### config.mk
export PLATFORM = asap7
export DESIGN_NAME = digit_scan_ctrl
export DESIGN_NICKNAME = d
export VERILOG_FILES = /design/src/rtl/digit_scan_ctrl.sv
export SDC_FILE = /design/constraint.sdc
export NUM_CORES = 1
export LEC_CHECK = 0
export BUFFER_PORTS_ARGS = -buffer_cell BUFx4_ASAP7_75t_R
export CAP_MARGIN = 20
export CELL_PAD_IN_SITES_DETAIL_PLACEMENT = 0
export CELL_PAD_IN_SITES_GLOBAL_PLACEMENT = 1
export CORE_ASPECT_RATIO = 1.2
export CORE_MARGIN = 1.5
export CORE_UTILIZATION = 51
export CORNER = WC
export CTS_BUF_LIST = BUFx4_ASAP7_75t_R BUFx8_ASAP7_75t_R
export DETAILED_ROUTE_END_ITERATION = 10
export GPL_ROUTABILITY_DRIVEN = 0
export GPL_TIMING_DRIVEN = 0
export HOLD_SLACK_MARGIN = 5.0
export PLACE_DENSITY = 0.88
export SETUP_SLACK_MARGIN = 40.0
export SLEW_MARGIN = 25
export SYNTH_ARGS = -nofsm -noshare
export SYNTH_HDL_FRONTEND = slang
export SYNTH_SLANG_ARGS = --single-unit
### constraint.sdc
# times in ps, capacitances in fF
create_clock -name clk -period 1010 [get_ports clk]
set_input_delay 101 -clock clk [delete_from_list [all_inputs] [get_ports clk]]
set_output_delay 101 -clock clk [all_outputs]
set_load 10 [all_outputs]
### src/rtl/digit_scan_ctrl.sv
// Four-digit seven-segment scan controller: one-hot digit select, per-frame value snapshot,
// active-low anodes with slot-start blanking. Optional macro: LEADING_ZERO_BLANK_EN.
module digit_scan_ctrl #(
    parameter int PRESCALE     = 100000,
    parameter int BLANK_CYCLES = 1000
) (
    input  logic        clk,
    input  logic        rst_n,
    input  logic        en,
    input  logic [15:0] value,
    output logic [3:0]  sel,
    output logic [3:0]  digit,
    output logic [3:0]  an,
    output logic        frame_tick
);
    localparam int               CNT_W    = (PRESCALE > 1) ? $clog2(PRESCALE) : 1;
    localparam logic [CNT_W-1:0] CNT_LAST = CNT_W'(PRESCALE - 1);

    logic [CNT_W-1:0] cnt_q, cnt_d;
    logic [1:0]       slot_q, slot_d;
    logic [15:0]      shadow_q, shadow_d;
    logic [3:0]       sel_q, sel_d;
    logic [3:0]       digit_q, digit_d;
    logic [3:0]       an_q, an_d;
    logic             tick_q, tick_d;
    logic             upper_zero;

    always_comb begin
        cnt_d    = cnt_q;
        slot_d   = slot_q;
        shadow_d = shadow_q;
        tick_d   = 1'b0;
        if (en) begin
            if (cnt_q == CNT_LAST) begin
                cnt_d  = '0;
                slot_d = slot_q + 2'd1;
                if (slot_q == 2'd3) begin
                    shadow_d = value;
                    tick_d   = 1'b1;
                end
            end else begin
                cnt_d = cnt_q + 1'b1;
            end
        end
        sel_d   = 4'b0001 << slot_d;
        digit_d = shadow_d[{slot_d, 2'b00} +: 4];
    end

    // Digits at or above the current slot all zero means this one is a leading zero.
    always_comb begin
        case (slot_d)
            2'd1:    upper_zero = (shadow_d[15:4] == 12'h000);
            2'd2:    upper_zero = (shadow_d[15:8] == 8'h00);
            2'd3:    upper_zero = (shadow_d[15:12] == 4'h0);
            default: upper_zero = 1'b0;
        endcase
    end

    always_comb begin
        an_d = 4'b1111;
        if (en && !(int'(cnt_d) < BLANK_CYCLES)) begin
`ifdef LEADING_ZERO_BLANK_EN
            if (!upper_zero) an_d = ~sel_d;
`else
            an_d = ~sel_d;
`endif
        end
    end

    always_ff @(posedge clk) begin
        if (!rst_n) begin
            cnt_q    <= '0;
            slot_q   <= 2'd0;
            shadow_q <= 16'h0000;
            sel_q    <= 4'b0001;
            digit_q  <= 4'h0;
            an_q     <= 4'b1111;
            tick_q   <= 1'b0;
        end else begin
            cnt_q    <= cnt_d;
            slot_q   <= slot_d;
            shadow_q <= shadow_d;
            sel_q    <= sel_d;
            digit_q  <= digit_d;
            an_q     <= an_d;
            tick_q   <= tick_d;
        end
    end

`ifndef LEADING_ZERO_BLANK_EN
    logic unused_lzb;
    assign unused_lzb = upper_zero;
`endif

    assign sel        = sel_q;
    assign digit      = digit_q;
    assign an         = an_q;
    assign frame_tick = tick_q;
endmodule

==> results.txt, run 1 <==
----------------------------------------------------
[Pwr]
  Highest ir drop seen on vdd ... 661 uV
  Reg power frac ... 63.5%
  Cell-internal power ... 0.0540 mW
  Switching part of the total power ... 22.2%
  Net switching power figure ... ~0.016 mW
  Gate power share ... 5.1%
  Pleak ... about 560 nW
  Overall power after layout ... between 0.07 and 0.08 mW
  Cell Pwr Density ... approximately 1800 mW/mm^2
  Portion of total power attributed to the clock network ... 31.4%

[Layout]
  Post-synthesis to final-layout area growth ... 17.1%
  Number of standard cells in the layout, taps in and fillers out ... 352
  Fraction of final layout cells sized beyond drive strength 1 ... 40.6%
  Antenna Diode Count ... 0
  Post-layout utilization of the core ... 61.1%
  Post-route standard cell area excluding fillers ... about 39 sq um
  Final-stage net count ... slightly above 300

[Setup path]
  Required time at the endpoint of the critical path ... 1086 ps
  Element type at the critical path end ... flip-flop
  CP startpoint kind ... flip-flop
  Worst reg2reg endpoint ... an[3]$_SDFF_PN1_
  Critical path fanouts, max ... 7
  Category of the critical setup timing path ... flip-flop to flip-flop
  Data arrival time of the critical path ... between 600 and 700 ps
  Worst Reg-to-Reg Cells ... 7
  Reg-to-Reg Start ... cnt_q[0]$_SDFFE_PN0P_
  Setup slack of the worst register-to-register path ... 463 ps

[Route]
  Final routed DRC violation total ... 0
  Antenna violation net count after detailed routing ... 0
  Via count ... 2124
  Routed wire length per instance ... 1.53 microns
  Total routed wirelength ... 539 microns
  1st-iter DRT viols ... 72
  Routed via count divided by cell count ... between 6 and 7
  Drt pass-1 iters ... 2

[Clock network]
  Hold buffer count at cts ... 0
  Num CTS Buffers ... 5
  Htree depth ... 2
  CTS tree ... built
  Clock Root Buffer ... BUFx4_ASAP7_75t_R
  Clock Latency Late Sink ... 83 ps
  Post-CTS setup buffers ... 0
  Maximum number of buffers from clock root to sink ... 2
  Resized Gates After CTS ... 0
  Clock-pin slew reported for the worst setup and hold paths after clock tree synthesis ... 42 ps
  Number of sinks handled by clock tree synthesis ... 48

[Synthesis]
  Proportion of synthesized chip area in sequential cells ... between 40% and 50%
  Synthesized area per cell ... around 0.13 sq um
  Mapped Nets ... approximately 270
  Number of register bits inferred by synthesis ... 48
  Top cell type by total area after synthesis ... DFFHQNx1_ASAP7_75t_R
  Post-synth design cell area ... 33.1 sq um
  Warnings, synthesis ... 1
  Top cell type's share of synthesized area ... 42.3%
  Cell types with the largest area share after synthesis ... DFFHQNx1_ASAP7_75t_R, NAND2x1_ASAP7_75t_R, OA211x2_ASAP7_75t_R
  Mapped Cells ... 250
  Count of cell types in the netlist ... 35

[Run]
  Max-cap violations ... 0

[STA]
  Number of endpoints failing setup at the final stage ... 0
  Unrepaired setup endpoints after global routing ... false
  Minimum clock period ... 547 ps
  Hold Vio Cnt, Final ... 0
  Final clock period utilization by the worst path ... 54.1%
  Transition time at the pin with the least slew margin ... 119 ps
  Total negative slack ... 0 ps
  Post-route setup slack ... approximately 460 ps
  Number of pins with negative max-slew slack in the final report ... 0
  Clock Skews ... 6.48 ps
  Fmax achieved ... around 1.8 GHz
  Final hold slack ... 61.6 ps
  Slew Limit Headroom ... 62.7%

[Die]
  Core region area ... 63.5 sq um
  Top-level I/O count ... 32
  Total die area ... 123 sq um
  Starting utilization of the core area ... 52.2%
  Die height ... 11.8 microns
  Horizontal die dimension ... 10.4 microns
  Standard-cell rows ... 32

[GRT]
  Global-route track usage on M3 ... about 10%
  Most used routing layer in global routing ... M2
  First-pass GRT wire length ... 903 microns
  Global route overflow ... 0
  Global routing M4 resource utilization ... approximately 1.7%
  Largest net degree at the start of global routing ... 16
  Overall fraction of global-route tracks in use ... 5.60%
  M2 global-route usage ... 13.1%
  Number of global-route vias before repair ... just under 2000

[Worst hold path]
  Hold path start ... rst_n
  Depth of the worst hold-timing path ... 2
  Worst Hold End ... cnt_q[3]$_SDFF_PN0_
  Type of the worst min-delay path ... primary input to flip-flop

[Placement]
  Worst setup slack before clock tree synthesis ... 472 ps
  Placed cell count ... 344
  Number of buffers added on ports ... 30
  Final HPWL from detailed placement ... 416 microns
  Post-place instance area ... 38.1 sq um

[Status]
  Run status ... complete, no violations

----------------------------------------------------
==> layer usage <==
metal	routed length, microns	vias up
M7	0	-
M6	0	0
M5	21	0
M4	44	19
M3	238	97
M2	235	1103
M1	-	905
==> synth_stat cells <==
cell type,instances
AND2x2_ASAP7_75t_R,9
AND3x1_ASAP7_75t_R,16
AND4x1_ASAP7_75t_R,6
AND5x1_ASAP7_75t_R,2
AND5x2_ASAP7_75t_R,1
AO21x1_ASAP7_75t_R,12
AO22x1_ASAP7_75t_R,4
AO31x2_ASAP7_75t_R,1
AO32x1_ASAP7_75t_R,1
AOI211x1_ASAP7_75t_R,1
BUFx12f_ASAP7_75t_R,1
BUFx2_ASAP7_75t_R,18
BUFx5_ASAP7_75t_R,2
DFFHQNx1_ASAP7_75t_R,48
INVx1_ASAP7_75t_R,29
INVx2_ASAP7_75t_R,2
INVx4_ASAP7_75t_R,1
NAND2x1_ASAP7_75t_R,21
NAND3x1_ASAP7_75t_R,1
NOR2x1_ASAP7_75t_R,12
NOR3x1_ASAP7_75t_R,3
OA211x2_ASAP7_75t_R,15
OA21x2_ASAP7_75t_R,5
OAI21x1_ASAP7_75t_R,3
OR2x2_ASAP7_75t_R,6
OR2x4_ASAP7_75t_R,1
OR3x1_ASAP7_75t_R,7
OR3x2_ASAP7_75t_R,1
OR4x1_ASAP7_75t_R,3
OR4x2_ASAP7_75t_R,4
OR5x1_ASAP7_75t_R,1
OR5x2_ASAP7_75t_R,2
XNOR2x1_ASAP7_75t_R,1
XNOR2x2_ASAP7_75t_R,8
XOR2x2_ASAP7_75t_R,2
==> how the worst max path moves through the flow <==
stage                                      from          endpoint  slack, ps  cells past startpoint
after detailed placement  cnt_q[0]$_SDFFE_PN0P_  an[3]$_SDFF_PN1_        472                      7
after CTS                 cnt_q[0]$_SDFFE_PN0P_  an[3]$_SDFF_PN1_        462                      7
final                     cnt_q[0]$_SDFFE_PN0P_  an[3]$_SDFF_PN1_        463                      7
after floorplan           cnt_q[0]$_SDFFE_PN0P_  an[1]$_SDFF_PN1_        495                      7
after global placement    cnt_q[0]$_SDFFE_PN0P_  an[1]$_SDFF_PN1_        478                      7
after global routing      cnt_q[0]$_SDFFE_PN0P_  an[3]$_SDFF_PN1_        451                      7
==> state kept, by name, summed over array words and instances, names as in the netlist <==
name        flops
cnt_q          17
shadow_q       16
an              4
digit           4
sel             4
slot_q          2
frame_tick      1
==> cell usage in the layout, fill, tap and decap left out, drive strengths merged <==
master / instances
AND2: 9
AND3: 16
AND4: 6
AND5: 3
AO21: 12
AO22: 4
AO31: 1
AO32: 1
AOI211: 1
BUF: 56
DFFHQN: 48
INV: 35
NAND2: 21
NAND3: 1
NOR2: 12
NOR3: 3
OA21: 5
OA211: 15
OAI21: 3
OR2: 7
OR3: 8
OR4: 7
OR5: 3
XNOR2: 9
XOR2: 2
==> power groups by stage <==
stage | sequential, mW | clock, mW | combinational (mW)
2_1_floorplan | 0.0465 | 0 | 0.00176
6_report | 0.0446 | 0.0220 | 0.00360
4_1_cts | 0.0445 | 0.0225 | 0.00362
3_5_place_dp | 0.0465 | 0 | 0.00361
3_3_place_gp | 0.0465 | 0 | 0.00361
5_1_grt | 0.0445 | 0.0237 | 0.00377
==> worst max-delay path: stages, from the launching register on <==
cell	delay (ps)
DFFHQNx1_ASAP7_75t_R	107
OR4x1_ASAP7_75t_R	70
OR3x2_ASAP7_75t_R	74
OR5x1_ASAP7_75t_R	83
XNOR2x1_ASAP7_75t_R	46
AO31x2_ASAP7_75t_R	37
AND5x2_ASAP7_75t_R	37
OR5x2_ASAP7_75t_R	85
==> kinds of logic (layout without fill, tap and decap cells) <==
kind of cell	after synthesis	after routing	share of synthesized area, %
xor gates and xnor gates	11	11	5.37
DFF	48	48	42.3
and+or+nand+nor	96	96	28.3
AOI/OAI and AO/OA	42	42	14.2
buffers and inverters	53	91	9.90
==> final cells by class <==
| type | count | area [sq um] |
|---|---|---|
| timing repair buffer | 30 | 3.06 |
| tap | 64 | 1.87 |
| buffer | 21 | 1.81 |
| multi-input combinational | 149 | 15.8 |
| inverter | 32 | 1.47 |
| sequential | 48 | 14.0 |
| fill | 351 | 24.7 |
| clock buffer | 5 | 0.510 |
| clock inverter | 3 | 0.219 |
No activity file was read; power rests on OpenSTA's default activity.
==> run 2, diff against run 1 <==
--- a/config.mk
+++ b/config.mk
@@ -11,14 +11,14 @@
 export CELL_PAD_IN_SITES_GLOBAL_PLACEMENT = 1
 export CORE_ASPECT_RATIO = 1.2
 export CORE_MARGIN = 1.5
-export CORE_UTILIZATION = 51
+export CORE_UTILIZATION = 43
 export CORNER = WC
 export CTS_BUF_LIST = BUFx4_ASAP7_75t_R BUFx8_ASAP7_75t_R
 export DETAILED_ROUTE_END_ITERATION = 10
 export GPL_ROUTABILITY_DRIVEN = 0
 export GPL_TIMING_DRIVEN = 0
 export HOLD_SLACK_MARGIN = 5.0
-export PLACE_DENSITY = 0.88
+export PLACE_DENSITY = 0.79
 export SETUP_SLACK_MARGIN = 40.0
 export SLEW_MARGIN = 25
 export SYNTH_ARGS = -nofsm -noshare
==> constraint.sdc (replaced) <==
# times in ps, capacitances in fF
create_clock -name clk -period 480 [get_ports clk]
set_input_delay 48 -clock clk [delete_from_list [all_inputs] [get_ports clk]]
set_output_delay 48 -clock clk [all_outputs]
set_load 10 [all_outputs]
==> run 2 against run 1 <==
Net effect:
- the flow now finishes with violations (negative setup slack)
- first-iteration DRC count down 19%
- cell count increased by 9.9%
- clock power up 150%
- critical endpoint is now an[1]$_SDFF_PN1_
- hold slack got worse by 52 ps
- wire length increased by 13%
- sequential power is 110% higher
- critical path depth is the same
- sequential cell count stayed put
- core utilization decreased by 3.9 points
- clock-buffer cell count rose by 2
- setup slack worse by 490 ps
- combinational power grew 120%
==> results.txt, run 2 (same netlist as run 1, synthesis figures left out) <==
----------------------------------------------------
[Run]
  Max-cap violations ... 0 (unchanged)

[STA]
  Transition time at the pin with the least slew margin ... 97.0 ps (-22.2 ps)
  Hold Vio Cnt, Final ... 0 (unchanged)
  Slew Limit Headroom ... 69.7% (+7.0 points)
  Minimum clock period ... 505 ps (-41.4 ps)
  Number of pins with negative max-slew slack in the final report ... 0 (unchanged)
  Unrepaired setup endpoints after global routing ... true
  Clock Skews ... 6.77 ps (+0.288 ps)
  Fmax achieved ... 1.98 GHz (+8.2%)
  Final clock period utilization by the worst path ... 105% (+51 points)
  Total negative slack ... -68.1 ps (-68.1 ps)
  Final hold slack ... 9.79 ps (-51.8 ps)
  Number of endpoints failing setup at the final stage ... 4 (+4)
  Post-route setup slack ... -25.2 ps (-489 ps)

[Setup path]
  Critical path fanouts, max ... 5 (-2)
  Worst setup path start ... cnt_q[1]$_SDFFE_PN0P_
  Slowest cell on the critical path ... DFFHQNx1_ASAP7_75t_R
  Category of the critical setup timing path ... flip-flop to flip-flop
  CP startpoint kind ... flip-flop
  List of cells traversed by the critical path ... OR4x1 > OR3x2 > OR5x1 > XNOR2x1 > AO31x2 > AND5x2 > OR5x2
  Element type at the critical path end ... flip-flop
  Required time at the endpoint of the critical path ... 562 ps (-525 ps)
  Delay of the slowest critical-path stage ... 89 ps (-18 ps)
  Data arrival time of the critical path ... 587 ps (-36 ps)
  Buf/Inv on CP ... 0 (unchanged)
  Category of cells accounting for the largest share of critical-path delay ... simple AND/OR/NAND/NOR gates
  Reg-to-Reg Start ... cnt_q[1]$_SDFFE_PN0P_

[Layout]
  Post-layout utilization of the core ... 57.2% (-3.9 points)
  Area of the multi-input gates ... 16.7 sq um (+5.4%)
  Most common cell after layout, fill and taps aside ... DFFHQNx1_ASAP7_75t_R
  Antenna Diode Count ... 0 (unchanged)
  Post-route standard cell area excluding fillers ... 43.2 sq um (+11%)
  Filler instances ... 417 (+19%)
  Register bank with the most flops ... cnt_q
  Final-stage net count ... 335 (+9.5%)
  Flip-flop count of the largest register after layout ... 17 (unchanged)
  Biggest regs ... cnt_q (17), shadow_q (16)
  Commonest cells after routing, fill and taps aside ... DFFHQNx1_ASAP7_75t_R, BUFx4_ASAP7_75t_R, INVx1_ASAP7_75t_R, BUFx2_ASAP7_75t_R, NAND2x1_ASAP7_75t_R
  FF/Latch Area ... 14.0 sq um (unchanged)
  Number of standard cells in the layout, taps in and fillers out ... 387 (+9.9%)
  Post-synthesis to final-layout area growth ... 30.4%
  Fraction of final layout cells sized beyond drive strength 1 ... 49.8% (+9.2 points)

[GRT]
  Largest net degree at the start of global routing ... 15 (-1)
  Overall fraction of global-route tracks in use ... 5.32% (-0.27 points)
  First-pass GRT wire length ... 968 microns (+7.2%)
  Number of global-route vias before repair ... 2074 (+4.6%)
  Global route overflow ... 0 (unchanged)

[Route]
  M3 Routed Length ... 292 microns (+23%)
  Uppermost routed layer ... M5
  M2 WL ... 253 microns (+7.7%)
  Routed via count divided by cell count ... 5.89 (-2.4%)
  M4 Wirelength ... 41 microns (-6.8%)
  Routed wire length per instance ... 1.57 microns (+2.6%)
  Final routed DRC violation total ... 0 (unchanged)
  Via count ... 2279 (+7.3%)
  1st-iter DRT viols ... 58 (-19%)
  Antenna violation net count after detailed routing ... 0 (unchanged)
  Drt pass-1 iters ... 2 (unchanged)
  Total routed wirelength ... 608 microns (+13%)

[Die]
  Starting utilization of the core area ... 43.9% (-8.3 points)
  Total die area ... 139 sq um (+13%)
  Horizontal die dimension ... 11.0 microns (+6.3%)
  Core region area ... 75.5 sq um (+19%)
  Standard-cell rows ... 35 (+9.4%)
  Top-level I/O count ... 32 (unchanged)
  Die height ... 12.6 microns (+6.6%)

[Pwr]
  Pleak ... 690 nW (+24%)
  Overall power after layout ... 0.156 mW (+120%)
  Highest ir drop seen on vdd ... 1160 uV (+76%)
  Cell Pwr Density ... 3610 mW/mm^2 (+100%)

[Status]
  Run status ... finished with violations
  Failing checks ... negative setup slack

[Clock network]
  Hold buffer count at cts ... 0 (unchanged)
  Maximum number of buffers from clock root to sink ... 2 (unchanged)
  Clock Latency Late Sink ... 84 ps (about the same)
  Num CTS Buffers ... 5 (unchanged)
  Clock-pin slew reported for the worst setup and hold paths after clock tree synthesis ... 42 ps (about the same)
  Htree depth ... 2 (unchanged)
  Number of sinks handled by clock tree synthesis ... 48 (unchanged)
  CTS tree ... built
  Clock Root Buffer ... BUFx4_ASAP7_75t_R

[Worst hold path]
  Hold path start ... rst_n
  Type of the worst min-delay path ... primary input to flip-flop

[Placement]
  Worst setup slack before clock tree synthesis ... -49.3 ps (-522 ps)
  Number of buffers added on ports ... 30 (unchanged)
  Post-place instance area ... 38.9 sq um (+2.1%)
  Placed cell count ... 350 (+1.7%)
  Final HPWL from detailed placement ... 427 microns (+2.7%)

----------------------------------------------------
run 2: cell count changes in the layout (fill, tap and decap cells not counted), sizes merged:
cell / previous run / this run
INV: 35 / 33
BUF: 56 / 87
run 2: final cells by class:
class	instances	area share [%]
multi-input cells	149	38.7
well taps	70	4.73
repair buffers	59	13.5
flip-flops and latches	48	32.4
clock inverters	1	0.169
inverters	32	3.41
clock buffers	7	1.99
plain buffers	21	5.10
run 2: path summary, 6_finish.rpt:
check	slack (ps)	end	cells after the start
max	-25	an[1]$_SDFF_PN1_	7
min	10	cnt_q[3]$_SDFF_PN0_	2
max reg2reg	-25	an[1]$_SDFF_PN1_	7
min reg2reg	103	cnt_q[6]$_SDFF_PN0_	2
run 2: what timing repair did:
| action | 4_1_cts | 5_1_grt |
|---|---|---|
| setup buffers | 25 | 2 |
| pin swaps | 23 | 10 |
| endpoints found under the hold margin | 0 | 0 |
| gates cloned | 1 | 1 |
| setup endpoints to repair | 20 | 30 |
| gates resized for setup | 19 | 10 |
run 2: power breakdown:
part,total (mW),switching (mW),internal (mW)
clock,0.0548,0.0284,0.0264
combinational,0.00794,0.00331,0.00408
sequential,0.0934,0.000241,0.0930
total,0.156,0.0319,0.124
run 2: routing by layer:
layer,global-route usage [%],vias up
M7,0,-
M6,0,0
M5,2.04,0
M4,1.87,22
M3,10.5,101
M2,11.5,1192
M1,-,964
